## config.mk

```make
export PLATFORM = asap7
export DESIGN_NAME = amba_write_arbiter_flat
export DESIGN_NICKNAME = d
export VERILOG_FILES = /design/src/rtl/amba_write_arbiter_pkg.sv /design/src/rtl/amba_write_arbiter_if.sv /design/src/rtl/amba_write_arbiter_rr.sv /design/src/rtl/amba_write_arbiter.sv /design/src/flat_wrapper.sv
export SDC_FILE = /design/constraint.sdc
export NUM_CORES = 1
export LEC_CHECK = 0
export BUFFER_PORTS_ARGS = -buffer_cell BUFx2_ASAP7_75t_R
export CAP_MARGIN = 20
export CELL_PAD_IN_SITES_DETAIL_PLACEMENT = 1
export CELL_PAD_IN_SITES_GLOBAL_PLACEMENT = 1
export CORE_UTILIZATION = 45
export CORNER = TC
export DETAILED_ROUTE_END_ITERATION = 7
export GPL_TIMING_DRIVEN = 1
export PLACE_DENSITY_LB_ADDON = 0.1
export SETUP_SLACK_MARGIN = 10.0
export SYNTH_ARGS = -nofsm -noshare
export SYNTH_HDL_FRONTEND = slang
export SYNTH_SLANG_ARGS = --single-unit
```

## constraint.sdc

```tcl
# times in ps, capacitances in fF
create_clock -name clk -period 475 [get_ports clk]
set_clock_uncertainty 15 [all_clocks]
set_input_delay 47.5 -clock clk [delete_from_list [all_inputs] [get_ports clk]]
set_output_delay 47.5 -clock clk [all_outputs]
set_load 0.5 [all_outputs]
```

## src/rtl/amba_write_arbiter_pkg.sv

```systemverilog
// Shared types and constants for the two-requester AMBA write arbiter.
// Holds the FSM state encoding, the legal register map and a saturating counter helper.
package amba_pkg;

  typedef enum logic [1:0] {
    IDLE  = 2'd0,
    ISSUE = 2'd1,
    RESP  = 2'd2,
    ERR   = 2'd3
  } arb_state_t;

  localparam logic [7:0] ADDR_CTRL    = 8'h20;
  localparam logic [7:0] ADDR_TX_SLOT = 8'h21;
  localparam logic [7:0] ADDR_RX_SLOT = 8'h22;
  localparam logic [7:0] ADDR_INT_B0  = 8'h23;
  localparam logic [7:0] ADDR_INT_B1  = 8'h24;

  function automatic logic [7:0] sat_inc8(input logic [7:0] v);
    return (v == 8'hFF) ? v : v + 8'd1;
  endfunction

endpackage

```

## src/rtl/amba_write_arbiter_if.sv

```systemverilog
// Bundles both requester ports and the downstream write channel of the arbiter.
// slave = arbiter view, master = requesters plus downstream target.
interface amba_write_arbiter_if;
  logic       req0_valid;
  logic [7:0] req0_addr;
  logic [7:0] req0_data;
  logic       req0_ready;
  logic       req0_err;
  logic       req1_valid;
  logic [7:0] req1_addr;
  logic [7:0] req1_data;
  logic       req1_ready;
  logic       req1_err;
  logic       m_valid;
  logic [7:0] m_addr;
  logic [7:0] m_data;
  logic       m_ready;

  modport slave (
    input  req0_valid, req0_addr, req0_data,
    input  req1_valid, req1_addr, req1_data,
    input  m_ready,
    output req0_ready, req0_err, req1_ready, req1_err,
    output m_valid, m_addr, m_data
  );

  modport master (
    output req0_valid, req0_addr, req0_data,
    output req1_valid, req1_addr, req1_data,
    output m_ready,
    input  req0_ready, req0_err, req1_ready, req1_err,
    input  m_valid, m_addr, m_data
  );
endinterface

```

## src/rtl/amba_write_arbiter_rr.sv

```systemverilog
// Two-way round-robin selector: on a tie the requester not granted last wins.
// Purely combinational; the last-grant pointer lives in the parent FSM.
module amba_rr_arb2 (
  input  logic valid0_i,
  input  logic valid1_i,
  input  logic last_i,
  output logic gnt_vld_o,
  output logic gnt_idx_o
);

  always_comb begin
    gnt_vld_o = valid0_i | valid1_i;
    if (valid0_i && valid1_i) gnt_idx_o = ~last_i;
    else                      gnt_idx_o = valid1_i;
  end

endmodule

```

## src/rtl/amba_write_arbiter.sv

```systemverilog
// Arbitrates two write requesters onto one downstream channel with address
// range checking, an ISSUE timeout and a saturating error counter.
module amba_write_arbiter
  import amba_pkg::*;
#(
  parameter int unsigned TIMEOUT_CYCLES = 16,
  parameter logic [7:0]  ADDR_MIN       = ADDR_CTRL,
  parameter logic [7:0]  ADDR_MAX       = ADDR_INT_B1
) (
  input  logic                 clk,
  input  logic                 rst_n,
  amba_write_arbiter_if.slave  bus,
  output logic                 grant_id,
  output logic                 busy,
  output logic [7:0]           err_count
);

  localparam logic [7:0] TMO_LAST = 8'(TIMEOUT_CYCLES - 1);

  arb_state_t state_q, state_d;
  logic       m_valid_q, m_valid_d;
  logic [7:0] m_addr_q, m_addr_d;
  logic [7:0] m_data_q, m_data_d;
  logic [1:0] rdy_q, rdy_d;
  logic [1:0] err_q, err_d;
  logic       grant_q, grant_d;
  logic       last_q, last_d;
  logic       busy_q, busy_d;
  logic [7:0] errcnt_q, errcnt_d;
  logic [7:0] tmo_q, tmo_d;

  logic       gnt_vld, gnt_idx;
  logic [7:0] sel_addr, sel_data;
  logic       sel_legal;

  amba_rr_arb2 u_rr (
    .valid0_i  (bus.req0_valid),
    .valid1_i  (bus.req1_valid),
    .last_i    (last_q),
    .gnt_vld_o (gnt_vld),
    .gnt_idx_o (gnt_idx)
  );

  assign sel_addr  = gnt_idx ? bus.req1_addr : bus.req0_addr;
  assign sel_data  = gnt_idx ? bus.req1_data : bus.req0_data;
  assign sel_legal = (sel_addr >= ADDR_MIN) && (sel_addr <= ADDR_MAX);

  // Outputs are registered from the next state, so each output takes the value
  // belonging to the state it enters on the same edge.
  always_comb begin
    state_d  = state_q;
    m_valid_d = m_valid_q;
    m_addr_d = m_addr_q;
    m_data_d = m_data_q;
    rdy_d    = 2'b00;
    err_d    = 2'b00;
    grant_d  = grant_q;
    last_d   = last_q;
    errcnt_d = errcnt_q;
    tmo_d    = tmo_q;
    unique case (state_q)
      IDLE: begin
        if (gnt_vld) begin
          grant_d  = gnt_idx;
          m_addr_d = sel_addr;
          m_data_d = sel_data;
          tmo_d    = 8'd0;
          if (sel_legal) begin
            state_d   = ISSUE;
            m_valid_d = 1'b1;
          end else begin
            state_d        = ERR;
            rdy_d[gnt_idx] = 1'b1;
            err_d[gnt_idx] = 1'b1;
            errcnt_d       = sat_inc8(errcnt_q);
          end
        end
      end
      ISSUE: begin
        // A handshake on the last timeout cycle still completes normally.
        if (bus.m_ready) begin
          state_d        = RESP;
          m_valid_d      = 1'b0;
          rdy_d[grant_q] = 1'b1;
        end else if (tmo_q == TMO_LAST) begin
          state_d        = ERR;
          m_valid_d      = 1'b0;
          rdy_d[grant_q] = 1'b1;
          err_d[grant_q] = 1'b1;
          errcnt_d       = sat_inc8(errcnt_q);
        end else begin
          tmo_d = tmo_q + 8'd1;
        end
      end
      RESP, ERR: begin
        state_d = IDLE;
        last_d  = grant_q;
      end
      default: state_d = IDLE;
    endcase
    busy_d = (state_d != IDLE);
  end

  always_ff @(posedge clk or negedge rst_n) begin
    if (!rst_n) begin
      state_q   <= IDLE;
      m_valid_q <= 1'b0;
      m_addr_q  <= 8'd0;
      m_data_q  <= 8'd0;
      rdy_q     <= 2'b00;
      err_q     <= 2'b00;
      grant_q   <= 1'b0;
      last_q    <= 1'b1;
      busy_q    <= 1'b0;
      errcnt_q  <= 8'd0;
      tmo_q     <= 8'd0;
    end else begin
      state_q   <= state_d;
      m_valid_q <= m_valid_d;
      m_addr_q  <= m_addr_d;
      m_data_q  <= m_data_d;
      rdy_q     <= rdy_d;
      err_q     <= err_d;
      grant_q   <= grant_d;
      last_q    <= last_d;
      busy_q    <= busy_d;
      errcnt_q  <= errcnt_d;
      tmo_q     <= tmo_d;
    end
  end

  assign bus.m_valid    = m_valid_q;
  assign bus.m_addr     = m_addr_q;
  assign bus.m_data     = m_data_q;
  assign bus.req0_ready = rdy_q[0];
  assign bus.req1_ready = rdy_q[1];
  assign bus.req0_err   = err_q[0];
  assign bus.req1_err   = err_q[1];
  assign grant_id       = grant_q;
  assign busy           = busy_q;
  assign err_count      = errcnt_q;

endmodule

```

## src/flat_wrapper.sv

```systemverilog
// flat-port wrapper written by rule: the top's interface ports become plain ports
module amba_write_arbiter_flat import amba_pkg::*;
#(
  parameter int unsigned TIMEOUT_CYCLES = 16,
  parameter logic [7:0]  ADDR_MIN       = ADDR_CTRL,
  parameter logic [7:0]  ADDR_MAX       = ADDR_INT_B1
)
  (clk, rst_n, grant_id, busy, err_count, bus_req0_valid, bus_req0_addr, bus_req0_data, bus_req1_valid, bus_req1_addr, bus_req1_data, bus_m_ready, bus_req0_ready, bus_req0_err, bus_req1_ready, bus_req1_err, bus_m_valid, bus_m_addr, bus_m_data);
  amba_write_arbiter_if bus_i ();
  input  logic clk;
  input  logic rst_n;
  output logic grant_id;
  output logic busy;
  output logic [7:0] err_count;
  input wire logic [$bits(bus_i.req0_valid)-1:0] bus_req0_valid;
  input wire logic [$bits(bus_i.req0_addr)-1:0] bus_req0_addr;
  input wire logic [$bits(bus_i.req0_data)-1:0] bus_req0_data;
  input wire logic [$bits(bus_i.req1_valid)-1:0] bus_req1_valid;
  input wire logic [$bits(bus_i.req1_addr)-1:0] bus_req1_addr;
  input wire logic [$bits(bus_i.req1_data)-1:0] bus_req1_data;
  input wire logic [$bits(bus_i.m_ready)-1:0] bus_m_ready;
  output wire logic [$bits(bus_i.req0_ready)-1:0] bus_req0_ready;
  output wire logic [$bits(bus_i.req0_err)-1:0] bus_req0_err;
  output wire logic [$bits(bus_i.req1_ready)-1:0] bus_req1_ready;
  output wire logic [$bits(bus_i.req1_err)-1:0] bus_req1_err;
  output wire logic [$bits(bus_i.m_valid)-1:0] bus_m_valid;
  output wire logic [$bits(bus_i.m_addr)-1:0] bus_m_addr;
  output wire logic [$bits(bus_i.m_data)-1:0] bus_m_data;
  assign bus_i.req0_valid = bus_req0_valid;
  assign bus_i.req0_addr = bus_req0_addr;
  assign bus_i.req0_data = bus_req0_data;
  assign bus_i.req1_valid = bus_req1_valid;
  assign bus_i.req1_addr = bus_req1_addr;
  assign bus_i.req1_data = bus_req1_data;
  assign bus_i.m_ready = bus_m_ready;
  assign bus_req0_ready = bus_i.req0_ready;
  assign bus_req0_err = bus_i.req0_err;
  assign bus_req1_ready = bus_i.req1_ready;
  assign bus_req1_err = bus_i.req1_err;
  assign bus_m_valid = bus_i.m_valid;
  assign bus_m_addr = bus_i.m_addr;
  assign bus_m_data = bus_i.m_data;
  amba_write_arbiter #(.TIMEOUT_CYCLES(TIMEOUT_CYCLES), .ADDR_MIN(ADDR_MIN), .ADDR_MAX(ADDR_MAX)) u_core (.clk(clk), .rst_n(rst_n), .bus(bus_i), .grant_id(grant_id), .busy(busy), .err_count(err_count));
endmodule
```

## asap7_excerpts/config.mk

```make
# From asap7/config.mk (excerpt)
# The design's config.mk overrides what is set with ?=.
export DONT_USE_CELLS          = *x1p*_ASAP7* *xp*_ASAP7*
export DONT_USE_CELLS          += SDF* ICG*
export IO_PLACER_H             ?= M4
export IO_PLACER_V             ?= M5
export MIN_ROUTING_LAYER       ?= M2
export MIN_CLK_ROUTING_LAYER   ?= M4
export MAX_ROUTING_LAYER       ?= M7
```

## asap7_excerpts/tech.lef

```lef
# From asap7/lef/asap7_tech_1x_201209.lef (excerpt)
LAYER M1
  TYPE ROUTING ;
  DIRECTION VERTICAL ;
  PITCH 0.036 ;
  WIDTH 0.018 ;
END M1
LAYER M2
  TYPE ROUTING ;
  DIRECTION HORIZONTAL ;
  WIDTH 0.018 ;
  PITCH 0.045 0.036 ;
END M2
LAYER M3
  TYPE ROUTING ;
  DIRECTION VERTICAL ;
  PITCH 0.036 ;
  WIDTH 0.018 ;
END M3
LAYER M4
  TYPE ROUTING ;
  DIRECTION HORIZONTAL ;
  PITCH 0.048 ;
  WIDTH 0.024 ;
END M4
LAYER M5
  TYPE ROUTING ;
  DIRECTION VERTICAL ;
  PITCH 0.048 ;
  WIDTH 0.024 ;
END M5
LAYER M6
  TYPE ROUTING ;
  DIRECTION HORIZONTAL ;
  PITCH 0.064 ;
  WIDTH 0.032 ;
END M6
LAYER M7
  TYPE ROUTING ;
  DIRECTION VERTICAL ;
  PITCH 0.064 ;
  WIDTH 0.032 ;
  TYPE ROUTING ;
  DIRECTION VERTICAL ;
END M7
# From asap7/lef/asap7sc7p5t_28_R_1x_220121a.lef (excerpt)
SITE asap7sc7p5t
  CLASS CORE ;
  SIZE 0.054 BY 0.270 ;
END asap7sc7p5t
```

## asap7_excerpts/setRC.tcl

```tcl
# From asap7/setRC.tcl (excerpt)
# Resistance in kohm and capacitance in fF, per um of wire. Final timing uses extracted values instead.
set_layer_rc -layer M2 -resistance 4.62311E-02 -capacitance 1.84542E-01
set_layer_rc -layer M3 -resistance 3.63251E-02 -capacitance 1.53955E-01
set_layer_rc -layer M4 -resistance 2.03083E-02 -capacitance 1.89434E-01
set_layer_rc -layer M5 -resistance 1.93005E-02 -capacitance 1.71593E-01
set_layer_rc -layer M6 -resistance 1.18619E-02 -capacitance 1.76146E-01
set_layer_rc -layer M7 -resistance 1.25311E-02 -capacitance 1.47030E-01
set_wire_rc -signal -resistance 3.23151E-02 -capacitance 1.73323E-01
set_wire_rc -clock -resistance 5.13971E-02 -capacitance 1.44549E-01
```

## asap7_excerpts/cells.lib

```liberty
/* Parts of the Liberty data used for synthesis and timing (excerpt, values as in the source).
   Cells: for some kinds of gate, the type with the most instances after synthesis. Some cells of
   the worst setup path after synthesis are included. Delay tables are given for some arcs of that
   path, cut to the rows and columns near its slews and loads. The other tables are samples, cut to
   their first index points. Units and nominal conditions, the same in each file, are given once.
   Everything else is left out. */
/* asap7/lib/NLDM/asap7sc7p5t_INVBUF_RVT_TT_nldm_220122.lib.gz */
library (asap7sc7p5t_INVBUF_RVT_TT_nldm_211120) {
  delay_model : table_lookup;
  capacitive_load_unit (1,ff);
  leakage_power_unit : "1pW";
  time_unit : "1ps";
  voltage_unit : "1V";
  input_threshold_pct_fall : 50;
  input_threshold_pct_rise : 50;
  nom_temperature : 25;
  nom_voltage : 0.7;
  output_threshold_pct_fall : 50;
  output_threshold_pct_rise : 50;
  slew_lower_threshold_pct_fall : 10;
  slew_lower_threshold_pct_rise : 10;
  slew_upper_threshold_pct_fall : 90;
  slew_upper_threshold_pct_rise : 90;
  operating_conditions (PVT_0P7V_25C) {
    process : 1;
    temperature : 25;
    voltage : 0.7;
  }
  cell (INVx1_ASAP7_75t_R) {
    area : 0.04374;
    leakage_power () {
      value : 51.1588;
    }
    pin (Y) {
      direction : output;
      function : "!A";
    }
    pin (A) {
      direction : input;
      capacitance : 0.619928;
      rise_capacitance : 0.619928;
      fall_capacitance : 0.619647;
    }
  }
}
/* asap7/lib/NLDM/asap7sc7p5t_OA_RVT_TT_nldm_211120.lib.gz */
library (asap7sc7p5t_OA_RVT_TT_nldm_211120) {
  lu_table_template (delay_template_7x7_x1) {
    variable_1 : input_net_transition;
    variable_2 : total_output_net_capacitance;
  }
  cell (OA211x2_ASAP7_75t_R) {
    area : 0.11664;
    pin (Y) {
      direction : output;
      function : "(A1 * B * C) + (A2 * B * C)";
      timing () {
        related_pin : "A2";
        timing_sense : positive_unate;
        timing_type : combinational;
        cell_fall (delay_template_7x7_x1) {
          index_1 ("10, 20, 40");
          index_2 ("1.44, 2.88, 5.76");
          values ( \
            "32.887, 36.8456, 43.1907", \
            "35.7935, 39.7477, 46.1009", \
            "42.454, 46.3592, 52.7151" \
          );
        }
      }
    }
    pin (A1) {
      direction : input;
      capacitance : 0.488092;
      rise_capacitance : 0.483123;
      fall_capacitance : 0.488092;
    }
    pin (A2) {
      direction : input;
      capacitance : 0.516908;
      rise_capacitance : 0.516651;
      fall_capacitance : 0.516908;
    }
    pin (B) {
      direction : input;
      capacitance : 0.393812;
      rise_capacitance : 0.393812;
      fall_capacitance : 0.387549;
    }
    pin (C) {
      direction : input;
      capacitance : 0.404454;
      rise_capacitance : 0.404454;
      fall_capacitance : 0.395856;
    }
  }
  cell (OA21x2_ASAP7_75t_R) {
    area : 0.10206;
    leakage_power () {
      value : 177.822;
    }
    pin (Y) {
      direction : output;
      function : "(A1 * B) + (A2 * B)";
    }
    pin (A1) {
      direction : input;
      capacitance : 0.554684;
      rise_capacitance : 0.547145;
      fall_capacitance : 0.554684;
    }
    pin (A2) {
      direction : input;
      capacitance : 0.584891;
      rise_capacitance : 0.583924;
      fall_capacitance : 0.584891;
    }
    pin (B) {
      direction : input;
      capacitance : 0.572654;
      rise_capacitance : 0.572654;
      fall_capacitance : 0.565111;
    }
  }
}
/* asap7/lib/NLDM/asap7sc7p5t_SEQ_RVT_TT_nldm_220123.lib */
library (asap7sc7p5t_SEQ_RVT_TT_nldm_220123) {
  lu_table_template (delay_template_7x7) {
    variable_1 : input_net_transition;
    variable_2 : total_output_net_capacitance;
  }
  power_lut_template (passive_power_template_7x1) {
    variable_1 : input_transition_time;
  }
  cell (DFFASRHQNx1_ASAP7_75t_R) {
    area : 0.37908;
    leakage_power () {
      value : 288.555;
    }
    pin (QN) {
      direction : output;
      function : "IQN";
      timing () {
        related_pin : "CLK";
        timing_sense : non_unate;
        timing_type : rising_edge;
        cell_fall (delay_template_7x7) {
          index_1 ("5, 10, 20");
          index_2 ("1.44, 2.88, 5.76, 11.52");
          values ( \
            "58.133, 67.2161, 80.6453, 102.26", \
            "59.8579, 68.9454, 82.3745, 103.994", \
            "63.2169, 72.3062, 85.7377, 107.359" \
          );
        }
      }
    }
    pin (CLK) {
      direction : input;
      capacitance : 0.462899;
      rise_capacitance : 0.462899;
      fall_capacitance : 0.461096;
      internal_power () {
        when : "(!D * !RESETN * !SETN * !QN)";
        rise_power (passive_power_template_7x1) {
          index_1 ("5, 10, 20");
          values ( \
            "0.267014, 0.264108, 0.259228" \
          );
        }
      }
    }
    pin (D) {
      direction : input;
      capacitance : 0.561679;
      rise_capacitance : 0.561679;
      fall_capacitance : 0.558755;
    }
    pin (RESETN) {
      direction : input;
      capacitance : 0.73979;
      rise_capacitance : 0.73979;
      fall_capacitance : 0.737324;
    }
    pin (SETN) {
      direction : input;
      capacitance : 1.07945;
      rise_capacitance : 1.07724;
      fall_capacitance : 1.07945;
    }
    ff (IQN,IQNN) {
      clear : "!SETN";
      clocked_on : "CLK";
      next_state : "!D";
      preset : "!RESETN";
    }
  }
}
/* asap7/lib/NLDM/asap7sc7p5t_SIMPLE_RVT_TT_nldm_211120.lib.gz */
library (asap7sc7p5t_SIMPLE_RVT_TT_nldm_211120) {
  lu_table_template (delay_template_7x7_x1) {
    variable_1 : input_net_transition;
    variable_2 : total_output_net_capacitance;
  }
  power_lut_template (power_template_7x7_x1) {
    variable_1 : input_transition_time;
    variable_2 : total_output_net_capacitance;
  }
  cell (AND2x2_ASAP7_75t_R) {
    area : 0.08748;
    leakage_power () {
      value : 149.786;
    }
    pin (Y) {
      direction : output;
      function : "(A * B)";
      internal_power () {
        related_pin : "B";
        rise_power (power_template_7x7_x1) {
          index_1 ("5, 10, 20");
          index_2 ("1.44, 2.88, 5.76");
          values ( \
            "0.175097, 0.183024, 0.191141", \
            "0.171715, 0.179555, 0.187858", \
            "0.165623, 0.170173, 0.177414" \
          );
        }
      }
    }
    pin (A) {
      direction : input;
      capacitance : 0.483326;
      rise_capacitance : 0.483326;
      fall_capacitance : 0.470103;
    }
    pin (B) {
      direction : input;
      capacitance : 0.526322;
      rise_capacitance : 0.526025;
      fall_capacitance : 0.526322;
    }
  }
  cell (NAND2x1_ASAP7_75t_R) {
    area : 0.08748;
    pin (Y) {
      direction : output;
      function : "(!A) + (!B)";
      timing () {
        related_pin : "A";
        timing_sense : negative_unate;
        timing_type : combinational;
        cell_rise (delay_template_7x7_x1) {
          index_1 ("40, 80, 160");
          index_2 ("1.44, 2.88");
          values ( \
            "25.3203, 32.1452", \
            "34.8475, 43.9521", \
            "48.1528, 60.5689" \
          );
        }
      }
    }
    pin (A) {
      direction : input;
      capacitance : 0.990183;
      rise_capacitance : 0.990183;
      fall_capacitance : 0.953971;
    }
    pin (B) {
      direction : input;
      capacitance : 0.990331;
      rise_capacitance : 0.988843;
      fall_capacitance : 0.990331;
    }
  }
  cell (NOR3x2_ASAP7_75t_R) {
    area : 0.2916;
    pin (Y) {
      direction : output;
      function : "(!A * !B * !C)";
      timing () {
        related_pin : "C";
        timing_sense : negative_unate;
        timing_type : combinational;
        cell_fall (delay_template_7x7_x1) {
          index_1 ("20, 40");
          index_2 ("1.44, 2.88");
          values ( \
            "17.0159, 19.664", \
            "22.9472, 26.1585" \
          );
        }
      }
    }
    pin (A) {
      direction : input;
      capacitance : 2.66285;
      rise_capacitance : 2.66285;
      fall_capacitance : 2.65501;
    }
    pin (B) {
      direction : input;
      capacitance : 2.60414;
      rise_capacitance : 2.50222;
      fall_capacitance : 2.60414;
    }
    pin (C) {
      direction : input;
      capacitance : 2.40228;
      rise_capacitance : 2.28919;
      fall_capacitance : 2.40228;
    }
  }
  cell (OR2x2_ASAP7_75t_R) {
    area : 0.08748;
    pin (Y) {
      direction : output;
      function : "(A) + (B)";
      timing () {
        related_pin : "B";
        timing_sense : positive_unate;
        timing_type : combinational;
        cell_fall (delay_template_7x7_x1) {
          index_1 ("20, 40");
          index_2 ("1.44, 2.88");
          values ( \
            "27.3217, 30.7461", \
            "33.2661, 36.7419" \
          );
        }
      }
    }
    pin (A) {
      direction : input;
      capacitance : 0.506717;
      rise_capacitance : 0.495458;
      fall_capacitance : 0.506717;
    }
    pin (B) {
      direction : input;
      capacitance : 0.520764;
      rise_capacitance : 0.520764;
      fall_capacitance : 0.519559;
    }
  }
}
```

Cells and area after synthesis, for the excerpt's cell types

Cells by type:

| library cell                  | count | area of all instances (um^2) |
|---|---|---|
| DFFASRHQNx1                   | 42    | 15.921 |
| INVx1                         | 38    | 1.662 |
| AND2x2                        | 31    | 2.712 |
| OA21x2                        | 23    | 2.347 |
| NAND2x1                       | 10    | 0.875 |
| OA211x2                       | 7     | 0.816 |
| NOR3x2                        | 1     | 0.292 |
| OR2x2                         | 1     | 0.087 |
| types not in the excerpt (23) | 87    | 9.054 |
| all cells                     | 240   | 33.767 |

Cell delays on the worst setup path before layout

No wires, ideal clock.

Path kind: register to register
Launch clock arrival: 0.0 ps

Arc by arc:

| library cell | arc     | edges      | input transition (ps) | output load (fF) | cell delay (ps) | arrival at the output (ps) |
|---|---|---|---|---|---|---|
| DFFASRHQNx1  | CLK->QN | rise->fall | 0.0                   | 3.66             | 69.1            | 69.1 |
| NAND2x1      | A->Y    | fall->rise | 43.1                  | 2.29             | 30.2            | 99.3 |
| NOR3x2       | C->Y    | rise->fall | 33.7                  | 2.61             | 23.5            | 122.9 |
| OA211x2      | A2->Y   | fall->fall | 24.1                  | 3.11             | 41.6            | 164.5 |
| OR2x2        | B->Y    | fall->fall | 21.3                  | 1.20             | 27.1            | 191.6 |
| BUFx6f       | A->Y    | fall->fall | 10.5                  | 5.35             | 19.8            | 211.4 |
| OR3x2        | C->Y    | fall->fall | 10.8                  | 2.09             | 38.2            | 249.6 |
| XOR2x2       | B->Y    | fall->rise | 17.0                  | 0.99             | 35.5            | 285.1 |
| AND2x4       | B->Y    | rise->rise | 11.0                  | 0.56             | 17.6            | 302.7 |

Data arrival time: 302.7 ps
Required time: 441.4 ps
Slack: 138.7 ps

==> results.cfg <==
[sta]
tightest_slew_ps = 192
drv_slew = 0
slew_headroom_pct = 40.0
fin_tns_setup_ps = 0
fin_crit_ps = 392
rsz0062_at_grt = false
hold_viol_final = 0
period_share_pct = 82.6
setup_viol = 0
max_clock_freq_mhz = 2550

[global_route]
grt_use_total_pct = 8.20
overflow = 0
grt_max_degree = 43
grt_pass1_vias = 2563
grt_pass1_wl_um = 1180

[logic_synthesis]
synth.top_cell.area_share_pct = 47.2
yosys_most_used_dff = DFFASRHQNx1
yosysTopAreaCell = DFFASRHQNx1
synth-seq-area-share_pct = 47.2
mappedNetlistArea_sq_um = 33.8
synthCells = 240
synthTopCellsByCount = DFFASRHQNx1 (42), INVx1 (38), AND2x2 (31)
async_flop_share_pct = 100
yosysMostFrequentCell = DFFASRHQNx1
yosys_warnings = 1
ys_ff_latch = 42
avgSynthCellArea_sq_um = 0.141
yosys-top-cells-area = DFFASRHQNx1 (47%), AND2x2 (8.0%), OA21x2 (7.0%)
synth.distinct_cells = 31

[clock_network]
root_buffer = BUFx2
post_cts_resized = 0
clk_latency_ps = 56
clk_pin_slew_ps = 41
cts_setup_buffers = 0
cts_htree_levels = 2
cts_max_path_buffers = 2
cts.sinks = 42
cts_buffers = 5
cts_tree = built
postCtsHoldBufs = 0

[routing]
wl_m4_um = 65
wl_m2_um = 263
dr.pass1.iters = 3
wl_per_cell_um = 1.76
drtIter0Drc = 79
drc = 0
vias_per_cell = 6.10
via_count = 2493
wl_m3_um = 354
ant_nets = 0
wirelength_um = 719

[setup_path]
critical_path_required_ps = 497
arrival_ps = 414
crit_fanout = 20
cp-endpoint = u_core.err_count[1]
regToRegSetupSlack_ps = 83
setup.worst_path.start = u_core.last_q
r2r_cells = 6
crit_type = reg -> reg
rr_startpoint = u_core.last_q
cp-end-kind = flop
critPathLaunchType = flop
r2r_end = u_core.err_count[1]

[placed_design]
port_buffers = 67
gp_congestion = 0.505
dpl_cell_area_sq_um = 41.4
dp_hpwl_um = 545
dp.cells = 401

[finish]
nets = 383
final_area_sq_um = 42.2
diodes = 0
final_layout_size_suffix_gt1_share_pct = 43.5
area_delta_synth_final_pct = 25.0
fin_cells = 409

[floorplanning]
dieHeight_um = 10.7
die_area_sq_um = 114
die_w_um = 10.7
coreArea_sq_um = 71.9
num_rows = 31
initial_core_util_pct = 47.0
io_pins = 68

[pwr]
power_frac_comb_pct = 47.1
internal_power_uw = 316
switchingPower_uw = 176
p_per_area_mw_per_mm2 = 11700
ir_drop_uv = 2330
p_leak_nw = 28.6
seqPwrFrac_pct = 39.8
swShare_pct = 35.8
pwr-share-clk_pct = 13.2

[status]
status = finished clean

[hold_path]
hp-class = in -> async

[job]
max_cap_violations = 0
==> through the flow <==
step | setup slack, ps | power (mW) | hold WS [ps] | utilization (%)
after CTS | 81.3 | 0.497 | 5.81 | 58.8
after global placement | 92.4 | 0.429 | 44.7 | 57.6
final | 82.6 | 0.493 | 5.28 | 58.8
after floorplan | 139 | 0.371 | 5.83 | -
after global routing | 66.7 | 0.514 | 4.81 | 58.8
after detailed placement | 86.1 | 0.434 | 45.7 | 57.6
==> cell families (layout without fill, tap and decap cells) <==
| group | after synthesis | in the layout | share of synthesized area [%] |
|---|---|---|---|
| DFF | 42 | 42 | 47.2 |
| and+or+nand+nor | 88 | 88 | 24.5 |
| other | 1 | 42 | 0.130 |
| AOI/OAI and AO/OA | 50 | 50 | 15.6 |
| xor gates and xnor gates | 9 | 9 | 4.53 |
| buffers and inverters | 50 | 116 | 8.12 |
==> power groups by stage <==
stage	logic [mW]	registers, mW	clock network (mW)
after floorplan	0.176	0.195	0
after global placement	0.230	0.199	0
after detailed placement	0.233	0.200	0
after CTS	0.234	0.197	0.0655
after global routing	0.246	0.199	0.0687
final	0.232	0.196	0.0649
==> layout by cell type (no fill, tap or decap), types with 2 or more instances in the layout <==
| cell | Yosys | routed |
|---|---|---|
| OA211x2 | 7 | 7 |
| AND4x2 | 2 | 2 |
| NOR2x1 | 8 | 8 |
| AND3x1 | 5 | 5 |
| XNOR2x1 | 6 | 6 |
| AOI21x1 | 4 | 4 |
| AO32x1 | 4 | 4 |
| DFFASRHQNx1 | 42 | 42 |
| NAND2x1 | 10 | 10 |
| OR3x1 | 18 | 18 |
| OR4x1 | 6 | 6 |
| OAI21x1 | 4 | 4 |
| BUFx2 | 6 | 72 |
| INVx1 | 38 | 38 |
| XOR2x2 | 2 | 2 |
| INVx2 | 2 | 2 |
| TIEHIx1 | 1 | 42 |
| AND2x2 | 31 | 31 |
| AO21x1 | 8 | 8 |
| BUFx10 | 0 | 2 |
| OA21x2 | 23 | 23 |
==> state kept, by name, summed over array words and instances (netlist names) <==
signal,cells
u_core.grant_id,1
u_core.state_q,2
u_core.bus.m_data,8
u_core.rdy_q,2
u_core.err_q,2
u_core.bus.m_valid,1
u_core.busy,1
u_core.last_q,1
u_core.err_count,8
u_core.tmo_q,8
u_core.bus.m_addr,8
==> final cells by class <==
type | instances | area [sq um]
Timing Repair Buffer | 68 | 4.97
Clock inverter | 1 | 0.0729
Tie cell | 42 | 1.84
Tap cell | 62 | 1.81
Sequential cell | 42 | 15.9
Clock buffer | 7 | 0.773
Multi-Input combinational cell | 147 | 15.1
Fill cell | 546 | 29.6
Inverter | 40 | 1.78
==> per-layer routing <==
| metal | global-route usage (%) | part of all wire, % | vias to the layer above |
|---|---|---|---|
| M1 | - | - | 939 |
| M2 | 17.0 | 37 | 1364 |
| M3 | 17.1 | 49 | 148 |
| M4 | 2.78 | 9.0 | 42 |
| M5 | 3.34 | 4.9 | 0 |
| M6 | 0 | 0 | 0 |
| M7 | 0 | 0 | - |
==> worst max-delay path, cell delays in order (launching register included) <==
cell and delay, ps:
DFFASRHQNx1 88, OAI21x1 80, AOI21x1 28, OR4x1 47
OR4x1 64, AND3x2 35, XNOR2x1 13
==> how the worst min path moves through the flow <==
stage	start	to	slack [ps]	cells after the start
global route	bus_req0_addr[5]	u_core.bus.m_addr[5]	5	4
detailed placement	u_core.bus.m_valid	u_core.bus.m_valid	46	1
global placement	u_core.err_count[7]	u_core.err_count[7]	45	1
finish	rst_n	u_core.bus.m_data[5]	5	1
CTS	bus_req0_addr[5]	u_core.bus.m_addr[5]	6	4
floorplan	rst_n	u_core.last_q	6	0
(Power assumes the default switching activity.)
